$ cat config.mk
export PLATFORM = asap7
export DESIGN_NAME = oam_dma
export DESIGN_NICKNAME = d
export VERILOG_FILES = /design/src/rtl/oam_dma.sv
export SDC_FILE = /design/constraint.sdc
export NUM_CORES = 1
export LEC_CHECK = 0
export ABC_AREA = 1
export BUFFER_PORTS_ARGS = -buffer_cell BUFx2_ASAP7_75t_R
export CORE_AREA = 1.2 1.2 6.5 10.6
export CORNER = BC
export DETAILED_ROUTE_END_ITERATION = 12
export DIE_AREA = 0 0 7.7 11.8
export HOLD_SLACK_MARGIN = 5.0
export PLACE_DENSITY = 0.83
export SYNTH_ARGS = -nofsm -noshare
export SYNTH_HDL_FRONTEND = slang
export SYNTH_SLANG_ARGS = --single-unit
$ cat constraint.sdc
# times in ps, capacitances in fF
create_clock -name i_clk -period 380 [get_ports i_clk]
set_input_delay 76 -clock i_clk [delete_from_list [all_inputs] [get_ports i_clk]]
set_output_delay 76 -clock i_clk [all_outputs]
set_load 5 [all_outputs]
$ cat src/rtl/oam_dma.sv
// Sprite OAM DMA engine and bus-master mux between the 6502 core and the memory map.
// Define OAM_DMA_ALIGN_EN to enable the parity-based ALIGN cycle (513/514-cycle stall).
module oam_dma #(
  parameter logic [15:0] DMA_TRIGGER_ADDR = 16'h4014,
  parameter logic [15:0] OAM_DATA_ADDR    = 16'h2004
) (
  input  logic        i_clk,
  input  logic        i_reset_n,
  input  logic        i_cpu_rw,
  input  logic [15:0] i_cpu_address,
  input  logic [7:0]  i_cpu_data,
  input  logic [7:0]  i_bus_data,
  output logic        o_rw,
  output logic [15:0] o_address,
  output logic [7:0]  o_data,
  output logic        o_cpu_rdy,
  output logic        o_busy
);

  typedef enum logic [2:0] {
    S_IDLE,
    S_HALT,
`ifdef OAM_DMA_ALIGN_EN
    S_ALIGN,
`endif
    S_READ,
    S_WRITE
  } state_t;

  state_t      state_q, state_d;
  logic [7:0]  page_q,  page_d;
  logic [7:0]  count_q, count_d;
  logic [7:0]  byte_q,  byte_d;

`ifdef OAM_DMA_ALIGN_EN
  logic parity_q;

  always_ff @(posedge i_clk or negedge i_reset_n) begin
    if (!i_reset_n) parity_q <= 1'b0;
    else            parity_q <= ~parity_q;
  end
`endif

  always_ff @(posedge i_clk or negedge i_reset_n) begin
    if (!i_reset_n) begin
      state_q <= S_IDLE;
      page_q  <= '0;
      count_q <= '0;
      byte_q  <= '0;
    end else begin
      state_q <= state_d;
      page_q  <= page_d;
      count_q <= count_d;
      byte_q  <= byte_d;
    end
  end

  always_comb begin
    state_d   = state_q;
    page_d    = page_q;
    count_d   = count_q;
    byte_d    = byte_q;
    o_rw      = 1'b1;
    o_address = {page_q, 8'h00};
    o_data    = '0;
    unique case (state_q)
      S_IDLE: begin
        o_rw      = i_cpu_rw;
        o_address = i_cpu_address;
        o_data    = i_cpu_data;
        if (!i_cpu_rw && (i_cpu_address == DMA_TRIGGER_ADDR)) begin
          page_d  = i_cpu_data;
          count_d = '0;
          state_d = S_HALT;
        end
      end
      S_HALT: begin
`ifdef OAM_DMA_ALIGN_EN
        // parity_q is odd now, so the following cycle is even and READ can start
        state_d = parity_q ? S_READ : S_ALIGN;
`else
        state_d = S_READ;
`endif
      end
`ifdef OAM_DMA_ALIGN_EN
      S_ALIGN: state_d = S_READ;
`endif
      S_READ: begin
        o_address = {page_q, count_q};
        byte_d    = i_bus_data;
        state_d   = S_WRITE;
      end
      S_WRITE: begin
        o_rw      = 1'b0;
        o_address = OAM_DATA_ADDR;
        o_data    = byte_q;
        count_d   = count_q + 8'd1;
        state_d   = (count_q == 8'hFF) ? S_IDLE : S_READ;
      end
      default: state_d = S_IDLE;
    endcase
  end

  assign o_cpu_rdy = (state_q == S_IDLE);
  assign o_busy    = (state_q != S_IDLE);

endmodule

# Word level (Yosys, flattened, before mapping)
# Index checks and enable logic that the tools add are counted.
totals:
  input_bits: 35
  ff_bits: 27
  output_inout_bits: 27
classes:
  n_eq_ne: 6
  reduce_logical: 7
  n_mux: 8
  n_addsub: 1
op_table:
  columns: ["op", "n"]
  rows:
  - ["16-bit case mux with 3 select lines", 1]
  - ["8-bit case mux with 2 select lines", 2]
  - ["16-bit by 15-bit equality test with 1-bit output, second input constant", 1]
  - ["3-bit case mux with 4 select lines", 1]
  - ["8-bit by 1-bit adder with 8-bit output, second input constant", 1]
  - ["8-bit equality test, second input constant", 1]
  - ["8-bit two-way mux", 1]
  - ["3-bit by 2-bit equality test with 1-bit output, second input constant", 2]
  - ["2-bit AND reduction", 2]
  - ["3-bit by 1-bit equality test with 1-bit output, second input constant", 1]
  - ["3-bit zero test", 1]
  - ["3-bit two-way mux", 1]
  - ["3-bit nonzero test", 1]
  - ["2-bit two-way mux", 1]
  - ["2-bit by 1-bit != test with 1-bit output, second input constant", 1]
  - ["1-bit case mux with 2 select lines", 1]
  - ["2-bit nonzero test", 1]
  - ["1-bit logical AND", 1]
  - ["1-bit zero test", 1]

# Logic depth before layout (Yosys ltp)
# Gate-level depths: netlist (run 1).
logic_depth:
  word_depth: 4
  mapped_depth: 8

# Worst setup path before layout (run 1)
# Ideal clock, no wire load.
synth_timing:
  path_type: "register to output"
  start: "reg state_q[0]"
  end: "out o_address[0]"
  path_slack_ps: 154.0
  t_arrival_ps: 150.0
  stages_incl_launch_ff: 5
  cell_sequence: "DFFASRHQNx1 INVx1 NOR2x1 BUFx2 AO22x1"
synth_between:
  elab_chain_cells: 2
  elab_cells_between_ends: 4
synth_rtl:
  columns: ["element", "line", "text"]
  rows:
  - ["start, declared", "30", "state_t state_q, state_d;"]
  - ["start signal, assigned", "51", "state_q <= state_d;"]
  - ["3-bit by 2-bit equality test with 1-bit output or 3-bit zero test (tied branches)", "66", "unique case (state_q)"]
  - ["16-bit case mux with 3 select lines *", "66", null]
  - ["end, declared", "14", "output logic [15:0] o_address,"]
# Mark *: on every way between the ends. The rest lies on a longest branch, timed or not.

# Final worst setup path (run 1)
layout_timing:
  start: "reg state_q[0]"
  end: "out o_address[7]"
# The elaborated chain is that of the path after synthesis.

==> results of run 1 <==
-- cells by family (layout without fill, tap and decap cells) --
family / after synthesis / count (layout) / share of synthesized area [%]
other: 1 / 26 / 0.1693
flip-flops: 26 / 26 / 38.15
AND/OR/NAND/NOR: 59 / 59 / 25.40
buffers and inverters: 38 / 96 / 8.126
XOR/XNOR: 2 / 2 / 1.242
AO/OA/AOI/OAI: 61 / 61 / 26.92
-- per-stage QoR --
| step | hold slack (ps) | setup slack (ps) |
|---|---|---|
| final | 39.06 | 73.65 |
| after global routing | 40.01 | 64.56 |
| after global placement | 37.73 | 120.5 |
| after detailed placement | 38.77 | 119.1 |
| after floorplan | 36.88 | 154.0 |
| after CTS | 39.38 | 73.31 |
-- cell type report --
class                   count  area [um2]
well taps                  68       1.983
clock buffers               3      0.2187
fillers                   274       15.02
inverters                  32       1.589
tie cells                  26       1.137
flip-flops and latches     26       9.856
multi-input cells         122       13.84
repair buffers             61       4.447
-- metal layers --
metal | track usage (%) | up-vias | routed length (um)
M7 | 0 | - | 0
M6 | 0 | 0 | 0
M5 | 3.581 | 0 | 35
M4 | 2.011 | 36 | 44
M3 | 14.17 | 105 | 246
M2 | 14.57 | 948 | 174
M1 | - | 746 | -
-- state kept, by name (all words and copies together) (netlist names) --
signal and flops:
byte_q 8, count_q 8, page_q 8, state_q 2
-- worst max-delay path, stage by stage (launching register included) --
cell and delay (ps):
DFFASRHQNx1 60, INVx1 17, NOR2x1 55, AO22x1 39, BUFx2 20
-- layout by cell type (no fill, tap or decap), drive strengths merged --
cell        n
NOR3        2
NAND2      12
INV        32
AO22       22
DFFASRHQN  26
OA21        3
TIEHI      26
AOI21      10
NAND3       2
AO21       16
XOR2        2
AOI22       1
NOR2       39
OR2         1
AND2        3
BUF        64
OAI21       9
-- where the power goes --
part           switching [mW]  internal [mW]
sequential             0.0358          0.134
clock                  0.0291         0.0109
combinational           0.185          0.120
total                   0.250          0.265
-- worst paths after layout --
| check | start | endpoint | cells past startpoint |
|---|---|---|---|
| max | state_q[0]$_DFFE_PN0P_ | o_address[7] | 4 |
| min | count_q[6]$_DFFE_PN0P_ | count_q[6]$_DFFE_PN0P_ | 1 |
| max reg2reg | state_q[1]$_DFFE_PN0P_ | page_q[4]$_DFFE_PN0P_ | 4 |
| min reg2reg | count_q[6]$_DFFE_PN0P_ | count_q[6]$_DFFE_PN0P_ | 1 |
| max in group asynchronous | i_reset_n | byte_q[2]$_DFFE_PN0P_ | 1 |
| min in group asynchronous | i_reset_n | byte_q[4]$_DFFE_PN0P_ | 1 |
==> impl_metrics.tcl, run 1 <==
set metrics [dict create \
    yosys_warnings 1 \
    cts_tree "built" \
    p_total_uw 514.8 \
    yosysSeqAreaShare_pct 38.15 \
    die_h_um 11.80 \
    synthDistinctLibCells 25 \
    ant_nets 0 \
    dpl-instance-area_um2 32.85 \
    fin_crit_sh_pct 80.62 \
    globalplace.congestion 0.4650 \
    cp.arrival_ps 230 \
    power.density_nw_per_um2 15570 \
    n_antenna_cell 0 \
    synth_area_um2 25.84 \
    final-hold-violation-count 0 \
    gr-total-overflow 0 \
    clockRootBuffer "BUFx2" \
    cp-end-kind "output port" \
    die_x_um 7.700 \
    post-route-util_pct 68.77 \
    netlist.area_leader.share_pct 38.15 \
    startpoint_type "flip-flop" \
    slew_headroom_pct 59.75 \
    clkTransAtPathRegs_ps 31 \
    synthCells 187 \
    vias 1835 \
    synth_top_area_cell "DFFASRHQNx1" \
    h-tree-depth 1 \
    synth_most_common_cell "NOR2x1" \
    postCtsSetupBuffers 0 \
    grt_pass1_vias 1829 \
    finalNonFillerCells 338 \
    ys_ff_latch 26 \
    clockBufferDepth 2 \
    tightest_slew_ps 128.8 \
    worst-path-max-fanout 23 \
    synthTopCellsByArea "DFFASRHQNx1 38%, NOR2x1 12%, AO22x1 11%, AO21x1 5.4%, INVx1 4.7%" \
    wl_per_cell_um 1.479 \
    cts_made_buffers 3 \
    synth_common_cells "34 x NOR2x1, 28 x INVx1, 26 x DFFASRHQNx1, 22 x AO22x1, 16 x AO21x1" \
    io_pins 62 \
    port_buffers 61 \
    cap_violations 0 \
    grt_pass1_wl_um 824 \
    wl_um 500 \
    dpl.cell_count 335 \
    setup_tns_ps 0 \
    criticalPathCategory "flip-flop to output port" \
    avgSynthCellArea_um2 0.1382 \
    reg2reg_slack_ps 200 \
    die_area_um2 90.86 \
    synth_top_flop_cell "DFFASRHQNx1" \
    clock-sinks 26 \
    area_growth_pct 27.99 \
    final_nets 307 \
    grtUsageTotal_pct 7.036 \
    async_reset_ff_share_pct 100.0 \
    first_pass_iters 2 \
    slew_violations 0 \
    clock_latency_ps 36 \
    initial_core_util_pct 53.73 \
    max_clock_freq_mhz 3264 \
    cts_hold_buf 0 \
    route.detailed.drc 0 \
    avgViaCountPerCell 5.429 \
    drt_iter0_drc 40 \
    outcome "finished clean" \
    rsz0062_at_grt "false" \
    skew_ps 2.652 \
    hp-class "flip-flop to flip-flop" \
    core_region_area_um2 48.08 \
    design_area_um2 33.07 \
    peakVddDrop_mv 5.525 \
    drive_above_1_share_pct 33.33 \
    final-setup-viol-count 0 \
    p_leak_nw 14.97 \
    cts.repair.resized 0 \
    period_needed_ps 306.4 \
    grt_max_degree 38 \
    post-dp-hpwl_um 407.4 \
    required_ps 304 \
    rows 34 \
]
Power figures use the tool's default switching activity.
==> run 2, diff against run 1 <==
--- a/config.mk
+++ b/config.mk
@@ -7,12 +7,12 @@
 export LEC_CHECK = 0
 export ABC_AREA = 1
 export BUFFER_PORTS_ARGS = -buffer_cell BUFx2_ASAP7_75t_R
-export CORE_AREA = 1.2 1.2 6.5 10.6
+export CORE_AREA = 1.2 1.2 7 11.4
 export CORNER = BC
 export DETAILED_ROUTE_END_ITERATION = 12
-export DIE_AREA = 0 0 7.7 11.8
+export DIE_AREA = 0 0 8.2 12.6
 export HOLD_SLACK_MARGIN = 5.0
-export PLACE_DENSITY = 0.83
+export PLACE_DENSITY = 0.75
 export SYNTH_ARGS = -nofsm -noshare
 export SYNTH_HDL_FRONTEND = slang
 export SYNTH_SLANG_ARGS = --single-unit
==> constraint.sdc (replaced) <==
# times in ps, capacitances in fF
create_clock -name i_clk -period 250 [get_ports i_clk]
set_input_delay 50 -clock i_clk [delete_from_list [all_inputs] [get_ports i_clk]]
set_output_delay 50 -clock i_clk [all_outputs]
set_load 5 [all_outputs]
==> run 2 against run 1 <==
Compared with the run above:
- critical path type unchanged
- non-clock buffer count up 5
- first-iteration DRC count down 25%
- critical endpoint is now o_data[1]
- routed wire length up 1.6%
- count of clock-buffer cells in the layout up 1
- register-to-register slack worse by 120 ps
- utilization down 9.4 points
- global-route usage down 0.87 points
- cell area up 2.7%
- clock skew down 0.47 ps
- total power up 58%
- combinational power up 57%
==> impl_metrics.tcl, run 2 (same netlist as run 1, synthesis figures left out) <==
set metrics [dict create \
    outcome "finished clean" \
    skew_ps 2.179 \
    drive_above_1_share_pct 35.14 \
    period_needed_ps 238.1 \
    cap_violations 0 \
    startpoint_type "flip-flop" \
    rows 37 \
    area_growth_pct 31.49 \
    first_pass_iters 2 \
    dpl-instance-area_um2 33.29 \
    cp-end-kind "output port" \
    die_x_um 8.200 \
    vias 1853 \
    wl_per_cell_um 1.451 \
    avgViaCountPerCell 5.294 \
    cts_made_buffers 3 \
    final-setup-viol-count 0 \
    cts_hold_buf 0 \
    final-hold-violation-count 0 \
    cts_tree "built" \
    tightest_slew_ps 86.21 \
    reg2reg_slack_ps 78 \
    top_regs "byte_q x8, count_q x8, page_q x8" \
    n_antenna_cell 0 \
    p_leak_nw 15.65 \
    rsz0062_at_grt "false" \
    cp.arrival_ps 188 \
    wl_um 508 \
    slew_headroom_pct 73.06 \
    worst-path-max-fanout 16 \
    clock-sinks 26 \
    clock_latency_ps 36 \
    clkTransAtPathRegs_ps 32 \
    port_buffers 61 \
    design_area_um2 33.97 \
    layout_commonest_cell "BUFx2" \
    io_pins 62 \
    ant_nets 0 \
    route.detailed.drc 0 \
    max_clock_freq_mhz 4201 \
    post-dp-hpwl_um 418.4 \
    grt_pass1_wl_um 836 \
    hp-class "input pin to asynchronous set/reset pin" \
    gr-total-overflow 0 \
    h-tree-depth 1 \
    mostFrequentLayoutCells "64 x BUFx2, 33 x NOR2x1, 28 x INVx1" \
    required_ps 200 \
    final_nets 312 \
    core_region_area_um2 57.18 \
    grt_pass1_vias 1895 \
    fin_crit_sh_pct 95.23 \
    clockBufferDepth 2 \
    p_total_uw 814.7 \
    globalplace.congestion 0.4890 \
    power.density_nw_per_um2 23980 \
    drt_iter0_drc 30 \
    die_area_um2 103.3 \
    initial_core_util_pct 45.18 \
    post-route-util_pct 59.41 \
    grtUsageTotal_pct 6.169 \
    clockRootBuffer "BUFx2" \
    setup_tns_ps 0 \
    peakVddDrop_mv 10.09 \
    grt_max_degree 35 \
    criticalPathCategory "flip-flop to output port" \
    slew_violations 0 \
    die_h_um 12.60 \
]
## run 2: changes by cell type in the layout (fill, tap and decap cells not counted)
cell    delta
AND2x6     +1
BUFx3      +4
BUFx4f     +1
NOR2x2     +1
BUFx8      +1
AND2x4     -1
NOR2x1     -1
## run 2: area by class of cell
| type | count | area, um2 |
|---|---|---|
| Multi-Input combinational cell | 122 | 13.92 |
| Fill cell | 351 | 23.21 |
| Sequential cell | 26 | 9.856 |
| Tap cell | 74 | 2.158 |
| Tie cell | 26 | 1.137 |
| Timing Repair Buffer | 66 | 4.913 |
| Clock buffer | 4 | 0.3937 |
| Inverter | 32 | 1.589 |
## run 2: timing repair
item                       4_1_cts  5_1_grt
gates resized for setup          1        2
setup buffers                    2        0
setup endpoints to repair        9        8
## run 2: critical path, stage by stage (launching register included)
cell and delay, ps:
DFFASRHQNx1 50, BUFx3 20, NOR2x2 11, BUFx4f 25
AO22x1 24, BUFx2 20
## run 2: path summary, 6_finish.rpt
check                                        from                endpoint  depth (start not counted)
setup / recovery           state_q[1]$_DFFE_PN0P_               o_data[1]                          5
hold / removal                          i_reset_n   byte_q[4]$_DFFE_PN0P_                          1
setup reg to reg           state_q[1]$_DFFE_PN0P_  count_q[4]$_DFFE_PN0P_                          6
hold reg to reg            count_q[5]$_DFFE_PN0P_  count_q[5]$_DFFE_PN0P_                          1
max in group asynchronous               i_reset_n  count_q[1]$_DFFE_PN0P_                          1
min in group i_clk                  i_bus_data[2]   byte_q[2]$_DFFE_PN0P_                          2
## run 2: layer usage
layer / track usage [%] / vias up / wire length [um]
M1: - / 758 / -
M2: 13.00 / 965 / 184
M3: 12.61 / 98 / 256
M4: 1.954 / 32 / 39
M5: 2.594 / 0 / 28
M6: 0 / 0 / 0
M7: 0 / - / 0
## run 2: power breakdown
group          switching [mW]  internal (mW)  total (mW)
Sequential             0.0496          0.204       0.254
Combinational           0.288          0.192       0.480
Clock                  0.0463         0.0345      0.0808
## run 2: stage by stage
step	setup slack [ps]	hold slack, ps	cells
2_1_floorplan	49.97	33.10	212
3_3_place_gp	31.99	37.64	344
3_5_place_dp	30.09	38.02	344
4_1_cts	5.097	20.18	350
5_1_grt	2.541	18.11	350
6_report	11.93	19.05	350
==> run 3, diff against run 2 <==
--- a/config.mk
+++ b/config.mk
@@ -9,10 +9,12 @@
 export BUFFER_PORTS_ARGS = -buffer_cell BUFx2_ASAP7_75t_R
 export CORE_AREA = 1.2 1.2 7 11.4
 export CORNER = BC
+export CTS_BUF_LIST = BUFx16f_ASAP7_75t_R
 export DETAILED_ROUTE_END_ITERATION = 12
 export DIE_AREA = 0 0 8.2 12.6
 export HOLD_SLACK_MARGIN = 5.0
 export PLACE_DENSITY = 0.75
+export RECOVER_POWER = 100
 export SYNTH_ARGS = -nofsm -noshare
 export SYNTH_HDL_FRONTEND = slang
 export SYNTH_SLANG_ARGS = --single-unit
==> run 3 against run 2 <==
Compared with the run above:
- cell area rose by 0.17%
- clock power grew 110%
- sequential power rose by 2%
- utilization up 0.10 points
- clock skew is 1.1 ps lower
- register-to-register slack lost 29 ps
- global-route usage about the same
- count of clock-buffer cells in the layout down 1
- sequential share of layout area barely moved
- routed wire length up 0.79%
- critical path depth fell by 1
- total power up 9.8%
- critical endpoint is now o_address[14]
==> impl_metrics.tcl, run 3 (same netlist as run 1, synthesis figures left out) <==
set metrics [dict create \
    grt_pass1_vias 1894 \
    max_clock_freq_mhz 4282 \
    initial_core_util_pct 45.18 \
    post-dp-hpwl_um 418.4 \
    cts_made_buffers 3 \
    rows 37 \
    final-hold-violation-count 0 \
    drt_iter0_drc 13 \
    layout_commonest_cell "BUFx2" \
    startpoint "state_q[0]$_DFFE_PN0P_" \
    route.detailed.drc 0 \
    wl_um 512 \
    timing.rr.start "state_q[1]$_DFFE_PN0P_" \
    clkTransAtPathRegs_ps 10 \
    io_pins 62 \
    ant_nets 0 \
    grtUsageTotal_pct 6.209 \
    criticalPathCategory "flip-flop to output port" \
    final-setup-viol-count 0 \
    reg2reg_slack_ps 49 \
    slew_violations 0 \
    hp-class "input pin to asynchronous set/reset pin" \
    vias 1870 \
    path_cells "AND2x6 > NOR2x2 > AO22x1 > BUFx2" \
    die_h_um 12.60 \
    peakVddDrop_mv 16.71 \
    cap_violations 0 \
    fin_crit_sh_pct 93.41 \
    p_leak_nw 15.91 \
    hold-worst-slack_ps 31.51 \
    core_region_area_um2 57.18 \
    cp-end-kind "output port" \
    cts_hold_buf 0 \
    clock-sinks 26 \
    required_ps 200 \
    cts_tree "built" \
    rsz0062_at_grt "false" \
    first_pass_iters 2 \
    clock_latency_ps 29 \
    endpoint "o_address[14]" \
    cp_slowest_cell "DFFASRHQNx1" \
    clockRootBuffer "BUFx16f" \
    slew_headroom_pct 72.93 \
    finalNonFillerCells 348 \
    die_x_um 8.200 \
    nFillCells 345 \
    cpPeakStageDelay_ps 54 \
    setup_tns_ps 0 \
    skew_ps 1.033 \
    area_growth_pct 31.71 \
    final_nets 310 \
    dpl.cell_count 344 \
    globalplace.congestion 0.4890 \
    port_buffers 61 \
    drive_above_1_share_pct 33.21 \
    rr_endpoint "page_q[3]$_DFFE_PN0P_" \
    gr-total-overflow 0 \
    outcome "finished clean" \
    avgViaCountPerCell 5.374 \
    grt_pass1_wl_um 835 \
    grt_max_degree 35 \
    clockBufferDepth 2 \
    top_regs "byte_q x8, count_q x8, page_q x8" \
    n_antenna_cell 0 \
    worst-path-max-fanout 34 \
    cp.arrival_ps 184 \
    power.density_nw_per_um2 26280 \
    rr_worst_depth 5 \
    wl_per_cell_um 1.471 \
    startpoint_type "flip-flop" \
    h-tree-depth 1 \
    tightest_slew_ps 86.61 \
    mostFrequentLayoutCells "63 x BUFx2, 33 x NOR2x1, 29 x INVx1" \
    die_area_um2 103.3 \
    post-route-util_pct 59.51 \
    period_needed_ps 233.5 \
]
## run 3: cell types whose count changed in the layout (fill, tap and decap cells not counted)
| cell | change |
|---|---|
| INVx1 | +1 |
| NAND3x1 | +1 |
| NAND2x1 | +1 |
| NOR3x2 | -1 |
| BUFx3 | -3 |
| BUFx4f | -1 |
| BUFx8 | -1 |
| NAND2x2 | -1 |
| BUFx2 | -1 |
| BUFx16f | +3 |
| NOR3x1 | +1 |
| NAND3x2 | -1 |
## run 3: cell type report
class                   count  area, um2  area share (%)
flip-flops and latches     26      9.856           28.96
repair buffers             64      4.680           13.75
inverters                  32      1.575           4.627
clock inverters             1    0.05832          0.1714
clock buffers               3     0.9623           2.828
multi-input cells         122      13.60           39.97
well taps                  74      2.158           6.341
tie cells                  26      1.137           3.342
## run 3: timing repair
action / 4_1_cts / 5_1_grt
endpoints found under the setup margin: 7 / 7
setup buffers: 0 / 0
resized for setup: 1 / 1
## run 3: where the power goes
| group | switching, mW | leakage (nW) | internal (mW) |
|---|---|---|---|
| sequential | 0.0531 | 2.86 | 0.206 |
| clock | 0.0568 | 1.01 | 0.111 |
| combinational | 0.282 | 12.0 | 0.186 |
## run 3: critical path, delay by kind of cell (launching register included)
kind	cells	cell delay [ps]
buf+inv	1	19
simple gates	2	55
flops	1	54
compound gates	1	23
## run 3: how the worst min path moves through the flow
stage	slack (ps)	end	startpoint	cells past startpoint
after global routing	31	byte_q[4]$_DFFE_PN0P_	i_bus_data[4]	2
after global placement	38	count_q[6]$_DFFE_PN0P_	count_q[6]$_DFFE_PN0P_	1
after floorplan	33	byte_q[0]$_DFFE_PN0P_	i_reset_n	0
final	32	byte_q[4]$_DFFE_PN0P_	i_reset_n	1
after CTS	33	byte_q[2]$_DFFE_PN0P_	i_bus_data[2]	2
after detailed placement	38	count_q[6]$_DFFE_PN0P_	count_q[6]$_DFFE_PN0P_	1
## run 3: routing by layer
metal | vias up | global-route usage (%) | wire length, um
M6 | 0 | 0 | 0
M7 | - | 0 | 0
M2 | 983 | 13.07 | 189
M5 | 0 | 2.712 | 28
M4 | 32 | 2.193 | 39
M1 | 755 | - | -
M3 | 100 | 12.46 | 255
## run 3: per-stage QoR
| stage | instance area (um2) | power (mW) | worst slack, ps |
|---|---|---|---|
| after global placement | 33.29 | 0.7293 | 31.99 |
| final | 34.03 | 0.8942 | 16.47 |
| after floorplan | 26.93 | 0.6334 | 49.97 |
| after detailed placement | 33.29 | 0.7333 | 30.09 |
| after CTS | 34.34 | 0.9027 | 3.061 |
| after global routing | 34.03 | 0.9270 | 9.295 |
